===== src/rtl/risc16_regfile_sb_pkg.sv =====
// risc16_regfile_sb_pkg
// Shared definitions for the RISC16 register file with scoreboard:
// default parameter values and the index of the hard-wired zero register.
// No ports (package).

package risc16_regfile_sb_pkg;

    localparam int DEF_WORD_LENGTH  = 16;
    localparam int DEF_REG_ADDR_LEN = 3;
    localparam int DEF_REG_NUM      = 8;
    localparam int DEF_PEND_W       = 2;
    localparam int DEF_BYPASS       = 1;

    // Register 0 always reads zero and never holds data or reservations.
    localparam int ZERO_REG = 0;

endpackage : risc16_regfile_sb_pkg


===== src/rtl/risc16_regfile_sb_if.sv =====
// risc16_regfile_sb_if
// Bus bundle between the pipeline (master) and the register file (slave).
//   addr1/src1/busy1 : read port 1 address, data, outstanding-write flag
//   addr2/src2/busy2 : read port 2 address, data, outstanding-write flag
//   addrT/trgt/wen   : write address, write data, write enable
//   addrR/resv       : reservation address and request
//   ovf              : one-cycle pulse, reservation dropped on saturated counter

interface risc16_regfile_sb_if
    import risc16_regfile_sb_pkg::*;
#(
    parameter int WORD_LENGTH  = DEF_WORD_LENGTH,
    parameter int REG_ADDR_LEN = DEF_REG_ADDR_LEN
) ();

    logic [REG_ADDR_LEN-1:0] addr1;
    logic [WORD_LENGTH-1:0]  src1;
    logic                    busy1;

    logic [REG_ADDR_LEN-1:0] addr2;
    logic [WORD_LENGTH-1:0]  src2;
    logic                    busy2;

    logic [REG_ADDR_LEN-1:0] addrT;
    logic [WORD_LENGTH-1:0]  trgt;
    logic                    wen;

    logic [REG_ADDR_LEN-1:0] addrR;
    logic                    resv;

    logic                    ovf;

    modport master (
        output addr1, addr2, addrT, trgt, wen, addrR, resv,
        input  src1, src2, busy1, busy2, ovf
    );

    modport slave (
        input  addr1, addr2, addrT, trgt, wen, addrR, resv,
        output src1, src2, busy1, busy2, ovf
    );

endinterface : risc16_regfile_sb_if


===== src/rtl/risc16_regfile_sb_pend_counter.sv =====
// risc16_pend_counter
// Saturating pending-write counter for one register.
//   clk : rising-edge clock
//   inc : reservation of this register
//   dec : write to this register
//   clr : synchronous clear (highest priority)
//   cnt : current number of outstanding writes
//   sat : cnt is at its maximum value

module risc16_pend_counter
    import risc16_regfile_sb_pkg::*;
#(
    parameter int PEND_W = DEF_PEND_W
) (
    input  logic              clk,
    input  logic              inc,
    input  logic              dec,
    input  logic              clr,
    output logic [PEND_W-1:0] cnt,
    output logic              sat
);

    assign sat = (cnt == {PEND_W{1'b1}});

    // Simultaneous inc and dec cancel. Increment stops at saturation and
    // decrement stops at zero, so the counter never wraps.
    always_ff @(posedge clk) begin
        if (clr) begin
            cnt <= '0;
        end else if (inc && !dec && !sat) begin
            cnt <= cnt + PEND_W'(1);
        end else if (dec && !inc && (cnt != '0)) begin
            cnt <= cnt - PEND_W'(1);
        end
    end

endmodule : risc16_pend_counter


===== src/rtl/risc16_regfile_sb.sv =====
// risc16_regfile_sb
// Two-read, one-write register file with a per-register scoreboard of
// outstanding writes and optional write-to-read forwarding.
//   clk : rising-edge clock
//   rst : synchronous active-high reset of data, counters and ovf
//   bus : slave side of risc16_regfile_sb_if (read ports, write port,
//         reservation port, ovf pulse)

module risc16_regfile_sb
    import risc16_regfile_sb_pkg::*;
#(
    parameter int WORD_LENGTH  = DEF_WORD_LENGTH,
    parameter int REG_ADDR_LEN = DEF_REG_ADDR_LEN,
    parameter int REG_NUM      = DEF_REG_NUM,
    parameter int PEND_W       = DEF_PEND_W,
    parameter int BYPASS       = DEF_BYPASS
) (
    input  logic                clk,
    input  logic                rst,
    risc16_regfile_sb_if.slave  bus
);

    localparam int FIRST_REG = ZERO_REG + 1;

    logic [WORD_LENGTH-1:0] regs    [FIRST_REG:REG_NUM-1];
    logic [PEND_W-1:0]      cnt     [FIRST_REG:REG_NUM-1];
    logic                   sat     [FIRST_REG:REG_NUM-1];

    logic [WORD_LENGTH-1:0] src1_val;
    logic [WORD_LENGTH-1:0] src2_val;
    logic                   busy1_val;
    logic                   busy2_val;
    logic                   ovf_next;
    logic                   ovf_q;
    logic                   hit1;
    logic                   hit2;

    // Data storage. Writes are decoded by scanning the valid nonzero
    // indices, so register 0 and out-of-range addresses fall through.
    always_ff @(posedge clk) begin
        if (rst) begin
            for (int i = FIRST_REG; i < REG_NUM; i++) begin
                regs[i] <= '0;
            end
        end else if (bus.wen) begin
            for (int i = FIRST_REG; i < REG_NUM; i++) begin
                if (bus.addrT == REG_ADDR_LEN'(i)) begin
                    regs[i] <= bus.trgt;
                end
            end
        end
    end

    // One pending counter per nonzero register.
    for (genvar g = FIRST_REG; g < REG_NUM; g++) begin : g_pend
        risc16_pend_counter #(
            .PEND_W (PEND_W)
        ) u_cnt (
            .clk (clk),
            .inc (bus.resv && (bus.addrR == REG_ADDR_LEN'(g))),
            .dec (bus.wen  && (bus.addrT == REG_ADDR_LEN'(g))),
            .clr (rst),
            .cnt (cnt[g]),
            .sat (sat[g])
        );
    end

    // A write matching a read address is forwarded with bypass enabled.
    // The same write retires one pending count, so busy only reports
    // writes still outstanding beyond the one landing this cycle.
    always_comb begin
        hit1      = (BYPASS != 0) && bus.wen && (bus.addrT == bus.addr1);
        hit2      = (BYPASS != 0) && bus.wen && (bus.addrT == bus.addr2);
        src1_val  = '0;
        src2_val  = '0;
        busy1_val = 1'b0;
        busy2_val = 1'b0;
        for (int i = FIRST_REG; i < REG_NUM; i++) begin
            if (bus.addr1 == REG_ADDR_LEN'(i)) begin
                src1_val  = hit1 ? bus.trgt : regs[i];
                busy1_val = cnt[i] > PEND_W'(hit1);
            end
            if (bus.addr2 == REG_ADDR_LEN'(i)) begin
                src2_val  = hit2 ? bus.trgt : regs[i];
                busy2_val = cnt[i] > PEND_W'(hit2);
            end
        end
    end

    // A reservation is lost only when its counter is saturated and no
    // write to the same register cancels it in the same cycle.
    always_comb begin
        ovf_next = 1'b0;
        for (int i = FIRST_REG; i < REG_NUM; i++) begin
            if (bus.resv && (bus.addrR == REG_ADDR_LEN'(i)) && sat[i] &&
                !(bus.wen && (bus.addrT == REG_ADDR_LEN'(i)))) begin
                ovf_next = 1'b1;
            end
        end
    end

    always_ff @(posedge clk) begin
        if (rst) begin
            ovf_q <= 1'b0;
        end else begin
            ovf_q <= ovf_next;
        end
    end

    assign bus.src1  = src1_val;
    assign bus.src2  = src2_val;
    assign bus.busy1 = busy1_val;
    assign bus.busy2 = busy2_val;
    assign bus.ovf   = ovf_q;

endmodule : risc16_regfile_sb


===== src/flat_wrapper.sv =====
// flat-port wrapper written by rule: the top's interface ports become plain ports
module risc16_regfile_sb_flat import risc16_regfile_sb_pkg::*;
#(
    parameter int WORD_LENGTH  = DEF_WORD_LENGTH,
    parameter int REG_ADDR_LEN = DEF_REG_ADDR_LEN,
    parameter int REG_NUM      = DEF_REG_NUM,
    parameter int PEND_W       = DEF_PEND_W,
    parameter int BYPASS       = DEF_BYPASS
)
  (clk, rst, bus_addr1, bus_addr2, bus_addrT, bus_trgt, bus_wen, bus_addrR, bus_resv, bus_src1, bus_src2, bus_busy1, bus_busy2, bus_ovf);
  risc16_regfile_sb_if #(.WORD_LENGTH(WORD_LENGTH), .REG_ADDR_LEN(REG_ADDR_LEN)) bus_i ();
  input  logic clk;
  input  logic rst;
  input wire logic [$bits(bus_i.addr1)-1:0] bus_addr1;
  input wire logic [$bits(bus_i.addr2)-1:0] bus_addr2;
  input wire logic [$bits(bus_i.addrT)-1:0] bus_addrT;
  input wire logic [$bits(bus_i.trgt)-1:0] bus_trgt;
  input wire logic [$bits(bus_i.wen)-1:0] bus_wen;
  input wire logic [$bits(bus_i.addrR)-1:0] bus_addrR;
  input wire logic [$bits(bus_i.resv)-1:0] bus_resv;
  output wire logic [$bits(bus_i.src1)-1:0] bus_src1;
  output wire logic [$bits(bus_i.src2)-1:0] bus_src2;
  output wire logic [$bits(bus_i.busy1)-1:0] bus_busy1;
  output wire logic [$bits(bus_i.busy2)-1:0] bus_busy2;
  output wire logic [$bits(bus_i.ovf)-1:0] bus_ovf;
  assign bus_i.addr1 = bus_addr1;
  assign bus_i.addr2 = bus_addr2;
  assign bus_i.addrT = bus_addrT;
  assign bus_i.trgt = bus_trgt;
  assign bus_i.wen = bus_wen;
  assign bus_i.addrR = bus_addrR;
  assign bus_i.resv = bus_resv;
  assign bus_src1 = bus_i.src1;
  assign bus_src2 = bus_i.src2;
  assign bus_busy1 = bus_i.busy1;
  assign bus_busy2 = bus_i.busy2;
  assign bus_ovf = bus_i.ovf;
  risc16_regfile_sb #(.WORD_LENGTH(WORD_LENGTH), .REG_ADDR_LEN(REG_ADDR_LEN), .REG_NUM(REG_NUM), .PEND_W(PEND_W), .BYPASS(BYPASS)) u_core (.clk(clk), .rst(rst), .bus(bus_i));
endmodule

===== config.mk =====
export PLATFORM = asap7
export DESIGN_NAME = risc16_regfile_sb_flat
export DESIGN_NICKNAME = d
export VERILOG_FILES = /design/src/rtl/risc16_regfile_sb_pkg.sv /design/src/rtl/risc16_regfile_sb_if.sv /design/src/rtl/risc16_regfile_sb_pend_counter.sv /design/src/rtl/risc16_regfile_sb.sv /design/src/flat_wrapper.sv
export SDC_FILE = /design/constraint.sdc
export NUM_CORES = 1
export LEC_CHECK = 0
export ABC_AREA = 0
export ABC_CLOCK_PERIOD_IN_PS = 290
export BUFFER_PORTS_ARGS = -buffer_cell BUFx4_ASAP7_75t_R
export CAP_MARGIN = 20
export CORE_MARGIN = 2.5
export CORE_UTILIZATION = 62
export CORNER = TC
export DETAILED_ROUTE_END_ITERATION = 12
export GPL_TIMING_DRIVEN = 0
export PLACE_DENSITY = 0.83
export SYNTH_ARGS = -nofsm -noshare
export SYNTH_HDL_FRONTEND = slang
export SYNTH_SLANG_ARGS = --single-unit

===== constraint.sdc =====
# times in ps, capacitances in fF
create_clock -name clk -period 290 [get_ports clk]
set_clock_uncertainty 10 [all_clocks]
set_input_delay 29 -clock clk [delete_from_list [all_inputs] [get_ports clk]]
set_output_delay 29 -clock clk [all_outputs]
set_load 2 [all_outputs]

-- Yosys cells after proc, flatten, opt, wreduce, memory -nomap -nowiden
Memories as Yosys holds them, arrays and structs flattened.
Cells that the tools add are included.
- equality and inequality tests: 37
- $lt $le $gt $ge: 14
- reductions and logical operators: 93
- muxes and demuxes: 100
- add/sub/neg operators: 14
- bitwise operators: 7
- operators by type and width (kind ; number):
    $mux 16 ; 35
    $logic_and 1x1->1 ; 58
    $mux 1 ; 51
    $eq 3x3->1 const B ; 16
    $gt 2x1->1 ; 14
    $mux 2 ; 14
    $reduce_bool 2->1 ; 14
    $eq 3x2->1 const B ; 8
    $logic_not 1->1 ; 21
    $add 2x1->2 const B ; 7
    $eq 2x2->1 const B ; 7
    $sub 2x1->2 const B ; 7
    $eq 3x1->1 const B ; 4
    $or 1x1->1 ; 7
    $eq 3x3->1 ; 2
- flip-flop bits (word level): 15
- input port bits: 32
- memory bits (writable): 112
- output and inout port bits: 35
- memories kept: 1
- memory list (name ; words ; bits a word ; read ports ; clocked after memory_dff ; wr ports ; RTL line ; source):
    u_core.regs ; 7 ; 16 ; 7 ; 0 ; 7 ; risc16_regfile_sb.sv:25 ; logic [WORD_LENGTH-1:0] regs [FIRST_REG:REG_NUM-1];

-- Depth between registers and ports, before layout
Gate-level depths: netlist of run 1.
- depth after elaboration: 11
- depth in mapped cells: 9
- gate-level depth less buffers: 5

-- Modules after synthesis
A second synthesis of run 1 with hierarchy kept.
- cell total of the unflattened synthesis: 935
- area, all modules: 116.684 µm²
- by module, submodules not included (module ; cells an instance ; sequential area each (µm²) ; instances ; area each (µm²)):
    risc16_regfile_sb ; 823 ; 32.951 ; 1 ; 104.334
    risc16_pend_counter ; 16 ; 0.583 ; 7 ; 1.764

-- Worst setup path before layout of run 1
OpenSTA, ideal clock, no wires.
- path type: input-to-output
- start: input port bus_addr1[1]
- end: output port bus_src1[2]
- stages on the path: 7
- arrival: 237.6 ps
- slack: 13.4 ps
- buffers on the path: 2
- cell sequence: BUFx3 XOR2x2 OR4x1 AND2x2 BUFx2 AO221x1 OA22x2
- cells in the longest elaborated chain, start to end: 10
- elaborated cells between the ends (all ways): 23
- classes of those cells: eq/ne (8); mux (14); reduce/logical (1)
- RTL lines (element ; RTL line ; source):
    start: declaration ; flat_wrapper.sv:14 ; input wire logic [$bits(bus_i.addr1)-1:0] bus_addr1;
    $eq 3x3->1 ; risc16_regfile_sb.sv:72 ; hit1 = (BYPASS != 0) && bus.wen && (bus.addrT == bus.addr1);
    $logic_and 1x1->1 ; risc16_regfile_sb.sv:72 ;
    $mux 16 ; risc16_regfile_sb.sv:80 ; src1_val = hit1 ? bus.trgt : regs[i];
    $mux 16 (6 in series) ; risc16_regfile_sb.sv:79 ; if (bus.addr1 == REG_ADDR_LEN'(i)) begin
    $mux 16 * ; risc16_regfile_sb.sv:79 ;
    end: declaration ; flat_wrapper.sv:21 ; output wire logic [$bits(bus_i.src1)-1:0] bus_src1;
Every way passes the cells marked *; elsewhere a longest branch is shown, timed or not.

-- Worst setup path in the final report of run 1
- start: register u_core.g_pend[3].u_cnt.cnt[0]
- end: output port bus_busy1
- cells in the longest elaborated chain, start to end: 6
- RTL lines (element ; RTL line ; source):
    start: declaration ; risc16_regfile_sb_pend_counter.sv:19 ; output logic [PEND_W-1:0] cnt,
    start signal: assignment ; risc16_regfile_sb_pend_counter.sv:31 ; cnt <= cnt + PEND_W'(1);
    start signal: assignment ; risc16_regfile_sb_pend_counter.sv:33 ; cnt <= cnt - PEND_W'(1);
    $gt 2x1->1 ; risc16_regfile_sb.sv:81 ; busy1_val = cnt[i] > PEND_W'(hit1);
    $mux 1 (5 in series) ; risc16_regfile_sb.sv:79 ;
    end: declaration ; flat_wrapper.sv:23 ; output wire logic [$bits(bus_i.busy1)-1:0] bus_busy1;
Every way passes these cells.

==> key figures, run 1 <==
Run status
  • Outcome: complete, but fails checks
  • Failing checks: negative setup slack

Synth
  • Synth top area cells: DFFHQNx1 29%, OA211x2 16%, NAND2x1 9.1%
  • Synth Register Bits: roughly 130
  • Combinational family with the most area after synthesis: compound AO/OA/AOI/OAI gates
  • Post-synthesis area per instance: 0.1173 µm²
  • Top cells by count, synth: 182 x OA211x2, 135 x NAND2x1, 127 x DFFHQNx1
  • Post-synthesis compound-gate area fraction: 0.3289
  • Register area share after synthesis: 0.2857
  • Simple-gate share of the synthesized area: 0.2648
  • Synth Instances: roughly 1100
  • Synth area leader: DFFHQNx1
  • Post-synthesis xor/xnor area fraction: 0.01496
  • Asr flop ratio synth: 0
  • Count of cell types in the netlist: 30
  • Syn Std Cell Area: between 100 and 150 µm²
  • Top FF cell, synth: DFFHQNx1
  • Syn. warnings: 1
  • Adder-cell area share of the yosys netlist: 0
  • Top-area cell type share of the netlist area: 0.2857
  • Synth Net Count: 1137
  • Count leader, synth: OA211x2

Flow run
  • Total of max-cap violations: 0

STA
  • Peak Freq: roughly 2900 MHz
  • Period minus WS final: about 350 ps
  • Worst setup margin: -57.50 ps
  • Unrepaired setup endpoints after global routing: yes
  • Fin. Hold Viols: 0
  • # setup viols final: 34
  • Fin crit share: 1.198
  • Final count of pins violating max slew: 0
  • Slew @ Worst Pin: 79.83 ps
  • Max_slew headroom: 0.7505

Clock tree
  • Reg clk slew, reported paths: ~16 ps
  • Max clock buf depth: 2
  • Root Buffer: BUFx4
  • H-tree Lvls: 4
  • Clock network latency to the later pin of the worst-skew pair: ~87 ps
  • TritonCTS clock tree: done
  • CTS sink cnt: around 130
  • CTS Buf Count: 17

Floorplan
  • Io pins: 67
  • Initial Util: 0.6402
  • Die area: between 300 and 400 µm²
  • Placement Rows: 52
  • Die width: approximately 20 µm
  • Core Area: 202.4 µm²
  • Die height: 19.46 µm

Critical path
  • Critical Path Fanout Max: 2
  • Critical path required time: around 250 ps
  • Critical Path Start Type: register
  • Slowest CP cell: DFFHQNx1
  • Worst Setup Path Type: register to output port
  • Crit-path max cell delay: 54 ps
  • Cell Chain, Critical Path: AND2x2 > OR4x1 > OA211x2 > AO32x1 > NAND2x1 > BUFx4f
  • Crit path DAT: a little over 300 ps
  • CP endpoint kind: output port

Routing
  • Wire per inst: ~2.8 µm
  • Vias: roughly 12000
  • Drc violations: 0
  • DR pass1 iterations: 4
  • Antenna viol nets, final: 0
  • Starting DRT DRC Count: 327
  • Vias per cell: roughly 8.6
  • Final wirelength: 3909 µm

Global routing
  • Global-route usage over all layers: 0.1162
  • First-pass GRT wire length: roughly 5600 µm
  • Largest net degree at the start of global routing: 17
  • Total congestion overflow: 0
  • Vias in the first global route: a little under 10000

Finish
  • NumNets Final: roughly 1300
  • Post-Layout Cell Count: approximately 1400
  • # diodes: 0
  • Layout cell share with drive strength beyond 1: 0.5211
  • Layout area overhead: 19.17%

Worst hold path
  • Hold WC Path Type: input port to register

Pwr
  • Maximum VDD drop: ~5.7 mV
  • Total Power: ~1600 µW
  • Static Leakage: between 0.15 and 0.2 µW
  • Pwr/cell area: roughly 10000 mW/mm²

Placed design
  • Placed wire-length estimate: ~2900 µm
  • DP Cell Count: 1268
  • Buffers on Ports: 59
  • GPL Wtd Cong: roughly 0.64
layout by cell type, fill, tap and decap left out, drive strengths merged, types with 16 or more instances in the layout:
cell | Yosys | routed
OR3 | 60 | 60
NAND2 | 135 | 135
AND3 | 26 | 26
OA21 | 54 | 54
AO21 | 44 | 44
AO221 | 32 | 32
OA22 | 27 | 27
AOI21 | 18 | 18
OR2 | 64 | 64
BUF | 116 | 285
NOR2 | 24 | 24
AND4 | 16 | 16
DFFHQN | 127 | 127
OR4 | 25 | 25
OA211 | 182 | 182
INV | 103 | 107
final timing paths:
kind,slack (ps),start,depth (start not counted),end
worst max-delay path,-57,u_core.g_pend[3].u_cnt.cnt[0],6,bus_busy1
worst min register to register,64,u_core.g_pend[4].u_cnt.cnt[0],2,u_core.g_pend[4].u_cnt.cnt[1]
worst max register to register,95,u_core.g_pend[1].u_cnt.cnt[1],5,u_core.g_pend[1].u_cnt.cnt[0]
worst min-delay path,4,bus_addrR[0],5,u_core.g_pend[4].u_cnt.cnt[1]
per-stage QoR:
| step | hold WS (ps) | TNS [ps] | cell area [µm²] | worst slack (ps) | utilization |
|---|---|---|---|---|---|
| after floorplan | 38.40 | 0 | 129.6 | 13.42 | - |
| after global placement | 47.16 | -1416 | 138.7 | -55.56 | 0.6850 |
| after detailed placement | 47.85 | -1454 | 138.7 | -56.03 | 0.6850 |
| after CTS | 1.056 | -1383 | 152.6 | -56.94 | 0.7540 |
| after global routing | 3.109 | -1663 | 154.4 | -63.95 | 0.7630 |
| final | 4.191 | -1477 | 154.4 | -57.50 | 0.7630 |
flip-flops by register name, indices dropped and copies added (netlist names):
name,cells
u_core.bus.ovf,1
u_core.regs,112
u_core.g_pend.u_cnt.cnt,14
where the power goes:
group          total, µW  internal [µW]  switching, µW  leakage, µW
Clock                679            439            240      0.00960
Combinational        342            176            166        0.125
Sequential           558            544           13.7       0.0283
what timing repair did:
item,4_1_cts,5_1_grt
pin swaps,54,28
resized for setup,78,9
endpoints found under the hold margin,28,5
setup endpoints to repair,34,34
setup buffers,52,17
hold buffers,13,2
area by class of cell:
cell class                      instances  area (µm²)
Timing Repair Buffer                  143       14.46
Buffer                                116       9.258
Clock buffer                           26       5.876
Sequential cell                       127       37.09
Fill cell                            1005       47.98
Tap cell                              104       3.033
Multi-Input combinational cell        759       79.01
Clock inverter                          6      0.9623
Inverter                              103       4.753
routing by layer:
layer | GRT usage | routed length (µm)
M3 | 0.2147 | 1757
M2 | 0.2772 | 1310
M7 | 0 | 0
M5 | 0.01648 | 73
M4 | 0.05715 | 766
M6 | 0 | 0
worst max-delay path, delay by kind of cell, from the launching register on:
| kind | cells | cell delay [ps] |
|---|---|---|
| compound gates | 2 | 68 |
| buf+inv | 1 | 20 |
| flops | 1 | 54 |
| simple gates | 3 | 79 |
cell families (layout without fill, tap and decap cells):
group | count (synthesis) | count (layout)
buf+inv | 219 | 394
simple gates | 379 | 379
xor+xnor | 12 | 12
flops | 127 | 127
compound gates | 368 | 368
Note: power is estimated with default switching activity, not from simulation.
==> run 2, diff against run 1 <==
- ABC_CLOCK_PERIOD_IN_PS: 290 -> 317
- CORE_UTILIZATION: 62 -> 56
- PLACE_DENSITY: 0.83 -> 0.79
- clock period: 290 -> 317 ps (I/O delays scaled with it)
==> run 2 against run 1 <==
Against the previous run: critical endpoint is now bus_src1[0]; critical path depth did not move; global-route usage down 0.54 points; largest cell class unchanged; setup slack gained 27 ps; first-iteration DRC count increased by 40%; sequential cell count is the same; register-to-register slack gained 27 ps; routed wire length up 0.13%; cell count fell by 2.2%; cell area is 2.2% lower; sequential power fell by 8.6%; the flow still finishes with violations (negative setup slack).
==> key figures, run 2 (synthesis gave the netlist of run 1 again) <==
Critical path
  • CP endpoint kind: output port
  • Worst r2r path cells: 5
  • Critical path required time: 275 ps
  • Critical Path Start Type: register
  • Critical Path Fanout Max: 3
  • Worst Setup Path Type: register to output port
  • Crit path DAT: approximately 300 ps

Clock tree
  • Max clock buf depth: 2
  • CTS Buf Count: 17
  • Reg clk slew, reported paths: around 18 ps
  • CTS sink cnt: around 130
  • H-tree Lvls: 4
  • Root Buffer: BUFx4
  • Clock network latency to the later pin of the worst-skew pair: 86 ps
  • TritonCTS clock tree: done

STA
  • Peak Freq: 2880 MHz
  • Final count of pins violating max slew: 0
  • Hold slack: around 1.8 ps
  • Fin. Hold Viols: 0
  • # setup viols final: 34
  • Slew @ Worst Pin: around 70 ps
  • Max_slew headroom: 0.7871
  • Unrepaired setup endpoints after global routing: yes
  • Worst setup margin: -30.20 ps
  • Period minus WS final: ~350 ps
  • Post-route setup TNS: -678.0 ps
  • Fin crit share: 1.095

Floorplan
  • Io pins: 67
  • Die width: just over 20 µm
  • Die height: just over 20 µm
  • Core Area: about 230 µm²
  • Initial Util: 0.5752
  • Die area: 408.5 µm²
  • Placement Rows: between 50 and 60

Pwr
  • Pwr/cell area: 9344 mW/mm²
  • Static Leakage: between 0.15 and 0.2 µW
  • Maximum VDD drop: between 4 and 5 mV

Worst hold path
  • Hold WC Path Type: input port to register
  • Hold depth: 3

Routing
  • Antenna viol nets, final: 0
  • Vias: ~12000
  • Final wirelength: just under 4000 µm
  • Wire per inst: slightly below 3 µm
  • Starting DRT DRC Count: roughly 460
  • DR pass1 iterations: 4
  • Vias per cell: a little under 9
  • Drc violations: 0

Placed design
  • GPL Wtd Cong: between 0.6 and 0.7
  • Buffers on Ports: 59
  • Placed wire-length estimate: just under 3000 µm

Flow run
  • Total of max-cap violations: 0

Finish
  • Commonest non-fill, non-tap cell in the layout: OA211x2
  • Number of flip-flops in the largest register: around 110
  • Highest-count cells in the layout ignoring fill and taps: 182 x OA211x2, 135 x NAND2x1, 122 x DFFHQNx1
  • Fillers: roughly 1200
  • Register name with the most flops: u_core.regs
  • # diodes: 0
  • NumNets Final: around 1300
  • Layout area overhead: 16.56%
  • Layout cell share with drive strength beyond 1: 0.5060

Global routing
  • Vias in the first global route: just over 10000
  • First-pass GRT wire length: roughly 5700 µm
  • Global-route usage over all layers: 0.1108
  • Total congestion overflow: 0
  • Largest net degree at the start of global routing: 17

Run status
  • Outcome: complete, but fails checks
  • Failing checks: negative setup slack
[run 2: changes by cell type in the layout (fill, tap and decap cells not counted), sizes merged]
cell and change:
BUF -40, INV +3
[run 2: what timing repair did]
| action | in CTS | in global routing |
|---|---|---|
| hold buffers | 10 | 1 |
| endpoints found under the setup margin | 34 | 34 |
| endpoints found under the hold margin | 27 | 2 |
| setup buffers | 29 | 7 |
| pin swaps | 49 | 22 |
| resized for setup | 85 | 1 |
[run 2: area by class of cell]
cell class,count,area [µm²],share of cell area
Multi-Input combinational cell,759,78.97,0.5227
Sequential cell,127,37.11,0.2456
Timing Repair Buffer,106,11.23,0.07432
Buffer,116,9.273,0.06138
Clock buffer,23,5.205,0.03446
Inverter,103,4.709,0.03117
Tap cell,110,3.208,0.02123
Clock inverter,9,1.371,0.009073
[run 2: metrics by stage]
stage / cell area (µm²) / instances / setup WS, ps / total power [µW] / util
finish: 151.1 / 1353 / -30.20 / 1412 / 0.6704
global route: 151.1 / 1353 / -37.96 / 1434 / 0.6704
CTS: 150.4 / 1345 / -29.23 / 1403 / 0.6673
detailed placement: 138.8 / 1274 / -33.16 / 804.0 / 0.6161
global placement: 138.8 / 1274 / -32.71 / 802.5 / 0.6161
floorplan: 129.6 / 1105 / 35.02 / 730.2 / -
[run 2: worst max-delay path: stages, from the launching register on]
cell and delay (ps):
DFFHQNx1 55, INVx2 13, OA211x2 32, AO221x1 33, OA211x2 37, OA22x2 29
BUFx6f 19
[run 2: layer usage]
layer  up-vias  wire [µm]  share of wire  global-route usage
M6           0          3        0.00077                   0
M7           -          0              0                   0
M4         122        539           0.14             0.03246
M1        4216          -              -                   -
M3        1084       1965           0.50              0.2356
M2        6342       1252           0.32              0.2362
M5           3        153          0.039             0.02968
[run 2: final timing paths]
kind	start	slack, ps	to
worst max register to register	u_core.g_pend[1].u_cnt.cnt[1]	123	u_core.g_pend[1].u_cnt.cnt[0]
worst min-delay path	bus_trgt[14]	2	u_core.regs[7][14]
worst min register to register	u_core.g_pend[6].u_cnt.cnt[0]	66	u_core.g_pend[6].u_cnt.cnt[1]
worst max-delay path	u_core.regs[4][0]	-30	bus_src1[0]
[run 2: power by group]
part,switching (µW),internal (µW)
Clock,232,365
Combinational,150,154
Sequential,12.3,498
Total,395,1020
==> run 3, diff against run 2 <==
- ABC_CLOCK_PERIOD_IN_PS: 317 -> 310
- BUFFER_PORTS_ARGS: -buffer_cell BUFx4_ASAP7_75t_R -> -buffer_cell BUFx2_ASAP7_75t_R
- clock period: 317 -> 310 ps (I/O delays scaled with it)
==> run 3 against run 2 <==
Against the previous run: largest cell class unchanged; combinational power about the same; register-to-register slack worse by 10 ps; count of clock-buffer cells in the layout shrank 1; die area is the same; cell area fell by 0.87%; sequential power up 2%; the flow still finishes with violations (negative setup slack); global-route usage is essentially flat; setup slack got worse by 18 ps; non-clock buffer count stayed put; routed wire length is 0.54% higher; sequential share of layout area increased by 0.21 points; critical path type unchanged; cell count unchanged.
==> key figures, run 3 (synthesis gave the netlist of run 1 again) <==
Clock tree
  • Max clock buf depth: 2
  • H-tree Lvls: 4
  • CTS Buf Count: 17
  • Clock network latency to the later pin of the worst-skew pair: roughly 86 ps
  • TritonCTS clock tree: done
  • CTS sink cnt: roughly 130
  • Root Buffer: BUFx4
  • Reg clk slew, reported paths: between 15 and 20 ps

Global routing
  • Global-route usage over all layers: 0.1108
  • Largest net degree at the start of global routing: 17
  • Vias in the first global route: between 10000 and 15000
  • Total congestion overflow: 0
  • First-pass GRT wire length: between 5000 and 6000 µm

STA
  • Fin crit share: 1.154
  • Slew @ Worst Pin: 69.37 ps
  • Period minus WS final: 357.8 ps
  • # setup viols final: 34
  • Worst setup margin: -47.80 ps
  • Hold slack: 1.436 ps
  • Fin. Hold Viols: 0
  • Max_slew headroom: 0.7832
  • Peak Freq: ~2800 MHz
  • Unrepaired setup endpoints after global routing: yes
  • Final count of pins violating max slew: 0

Routing
  • Vias per cell: 8.766
  • Vias: 11860
  • Starting DRT DRC Count: about 500
  • DR pass1 iterations: 4
  • Wire per inst: a little under 3 µm
  • Antenna viol nets, final: 0
  • Drc violations: 0
  • Final wirelength: 3935 µm

Finish
  • Register name with the most flops: u_core.regs
  • Highest-count cells in the layout ignoring fill and taps: 182 x OA211x2, 139 x BUFx2, 135 x NAND2x1
  • # diodes: 0
  • Layout cell share with drive strength beyond 1: 0.5052
  • Number of flip-flops in the largest register: 112
  • NumNets Final: 1262
  • Commonest non-fill, non-tap cell in the layout: OA211x2
  • Fillers: between 1000 and 1500
  • Layout area overhead: 15.55%

Pwr
  • Total Power: roughly 1400 µW
  • Maximum VDD drop: 4.161 mV
  • Static Leakage: 0.1520 µW
  • Pwr/cell area: approximately 9400 mW/mm²

Floorplan
  • Die area: between 400 and 500 µm²
  • Die width: 20.21 µm
  • Initial Util: 0.5752
  • Placement Rows: 55
  • Core Area: 225.3 µm²
  • Io pins: 67
  • Die height: 20.21 µm

Worst hold path
  • Hold depth: 3
  • Hold endpoint: u_core.regs[7][5]
  • Worst hold path startpoint: bus_trgt[5]
  • Hold WC Path Type: input port to register

Critical path
  • CP top delay family: simple AND/OR/NAND/NOR gates
  • CP endpoint kind: output port
  • Critical path required time: about 270 ps
  • Worst Setup Path Type: register to output port
  • Crit-path max cell delay: 62 ps
  • Crit Reg-Reg Startpoint: u_core.g_pend[2].u_cnt.cnt[1]
  • Crit path DAT: 317 ps
  • Worst r2r path cells: 5
  • Critical Path Fanout Max: 4
  • Critical Path Start Type: register
  • WP buf/inv: 1
  • Cell Chain, Critical Path: AND2x2 > OR4x1 > OA211x2 > AO32x1 > NAND2x1 > BUFx3
  • Setup slack, reg-to-reg: 112 ps
  • Slowest CP cell: DFFHQNx1
  • R2r endpoint: u_core.g_pend[2].u_cnt.cnt[0]

Run status
  • Outcome: complete, but fails checks
  • Failing checks: negative setup slack

Placed design
  • Placed wire-length estimate: 2964 µm
  • GPL Wtd Cong: between 0.6 and 0.7
  • Buffers on Ports: just under 60

Flow run
  • Total of max-cap violations: 0
## run 3: cell count changes in the layout (fill, tap and decap cells not counted), moves of 2 or more
cell | previous run | this run
INVx6 | 3 | 1
CKINVDCx5p33 | 1 | 3
BUFx4f | 9 | 1
BUFx4 | 26 | 1
INVx5 | 2 | 4
BUFx2 | 107 | 139
## run 3: worst max-delay path by stage
stage / start / endpoint / depth (start not counted)
floorplan: bus_addr1[1] / bus_src1[2] / 7
finish: u_core.g_pend[3].u_cnt.cnt[0] / bus_busy1 / 6
detailed placement: bus_addrT[0] / bus_src1[6] / 9
CTS: u_core.g_pend[3].u_cnt.cnt[0] / bus_busy1 / 6
global route: u_core.g_pend[3].u_cnt.cnt[0] / bus_busy1 / 6
global placement: bus_addrT[0] / bus_src1[6] / 9
## run 3: cell type report
class                      count  area, µm²  share of cell area
buffer                       116      9.244             0.06173
clock buffer                  22      4.768             0.03184
clock inverter                10      1.633             0.01090
inverter                     103      4.709             0.03145
multi-input combinational    759      78.91              0.5269
sequential                   127      37.09              0.2477
tap                          110      3.208             0.02142
timing repair buffer         106      10.19             0.06806
## run 3: timing repair
| action | in CTS | in global routing |
|---|---|---|
| setup endpoints to repair | 34 | 34 |
| resized for setup | 80 | 2 |
| hold buffers | 12 | 4 |
| hold endpoints to repair | 27 | 7 |
| pin swaps | 35 | 9 |
| setup buffers | 21 | 10 |
## run 3: tightest hold or removal path, cell delays in order
cell and delay [ps]:
BUFx2 16, BUFx2 29, OA211x2 35
## run 3: metrics by stage
| step | std cells | setup TNS [ps] | worst slack [ps] | util | cell area, µm² |
|---|---|---|---|---|---|
| CTS | 1339 | -850.7 | -44.39 | 0.6593 | 148.6 |
| floorplan | 1105 | 0 | 29.42 | - | 129.6 |
| detailed placement | 1274 | -543.0 | -28.37 | 0.6085 | 137.1 |
| global placement | 1274 | -524.5 | -27.57 | 0.6085 | 137.1 |
| finish | 1353 | -877.6 | -47.80 | 0.6646 | 149.8 |
| global route | 1353 | -1093 | -55.18 | 0.6646 | 149.8 |
## run 3: per-layer routing
layer  track usage  wire length (µm)  vias to the layer above
M7        0.001795                 7                        -
M6               0                 1                        2
M5         0.02715               137                        4
M4         0.02942               540                      138
M3          0.2375              1972                     1126
M2          0.2379              1275                     6374
M1               -                 -                     4217
## run 3: power breakdown
| group | internal (µW) | total, µW | switching, µW |
|---|---|---|---|
| registers | 509 | 522 | 12.9 |
| clock network | 342 | 576 | 235 |
| logic | 154 | 308 | 153 |
| total | 1000 | 1410 | 401 |
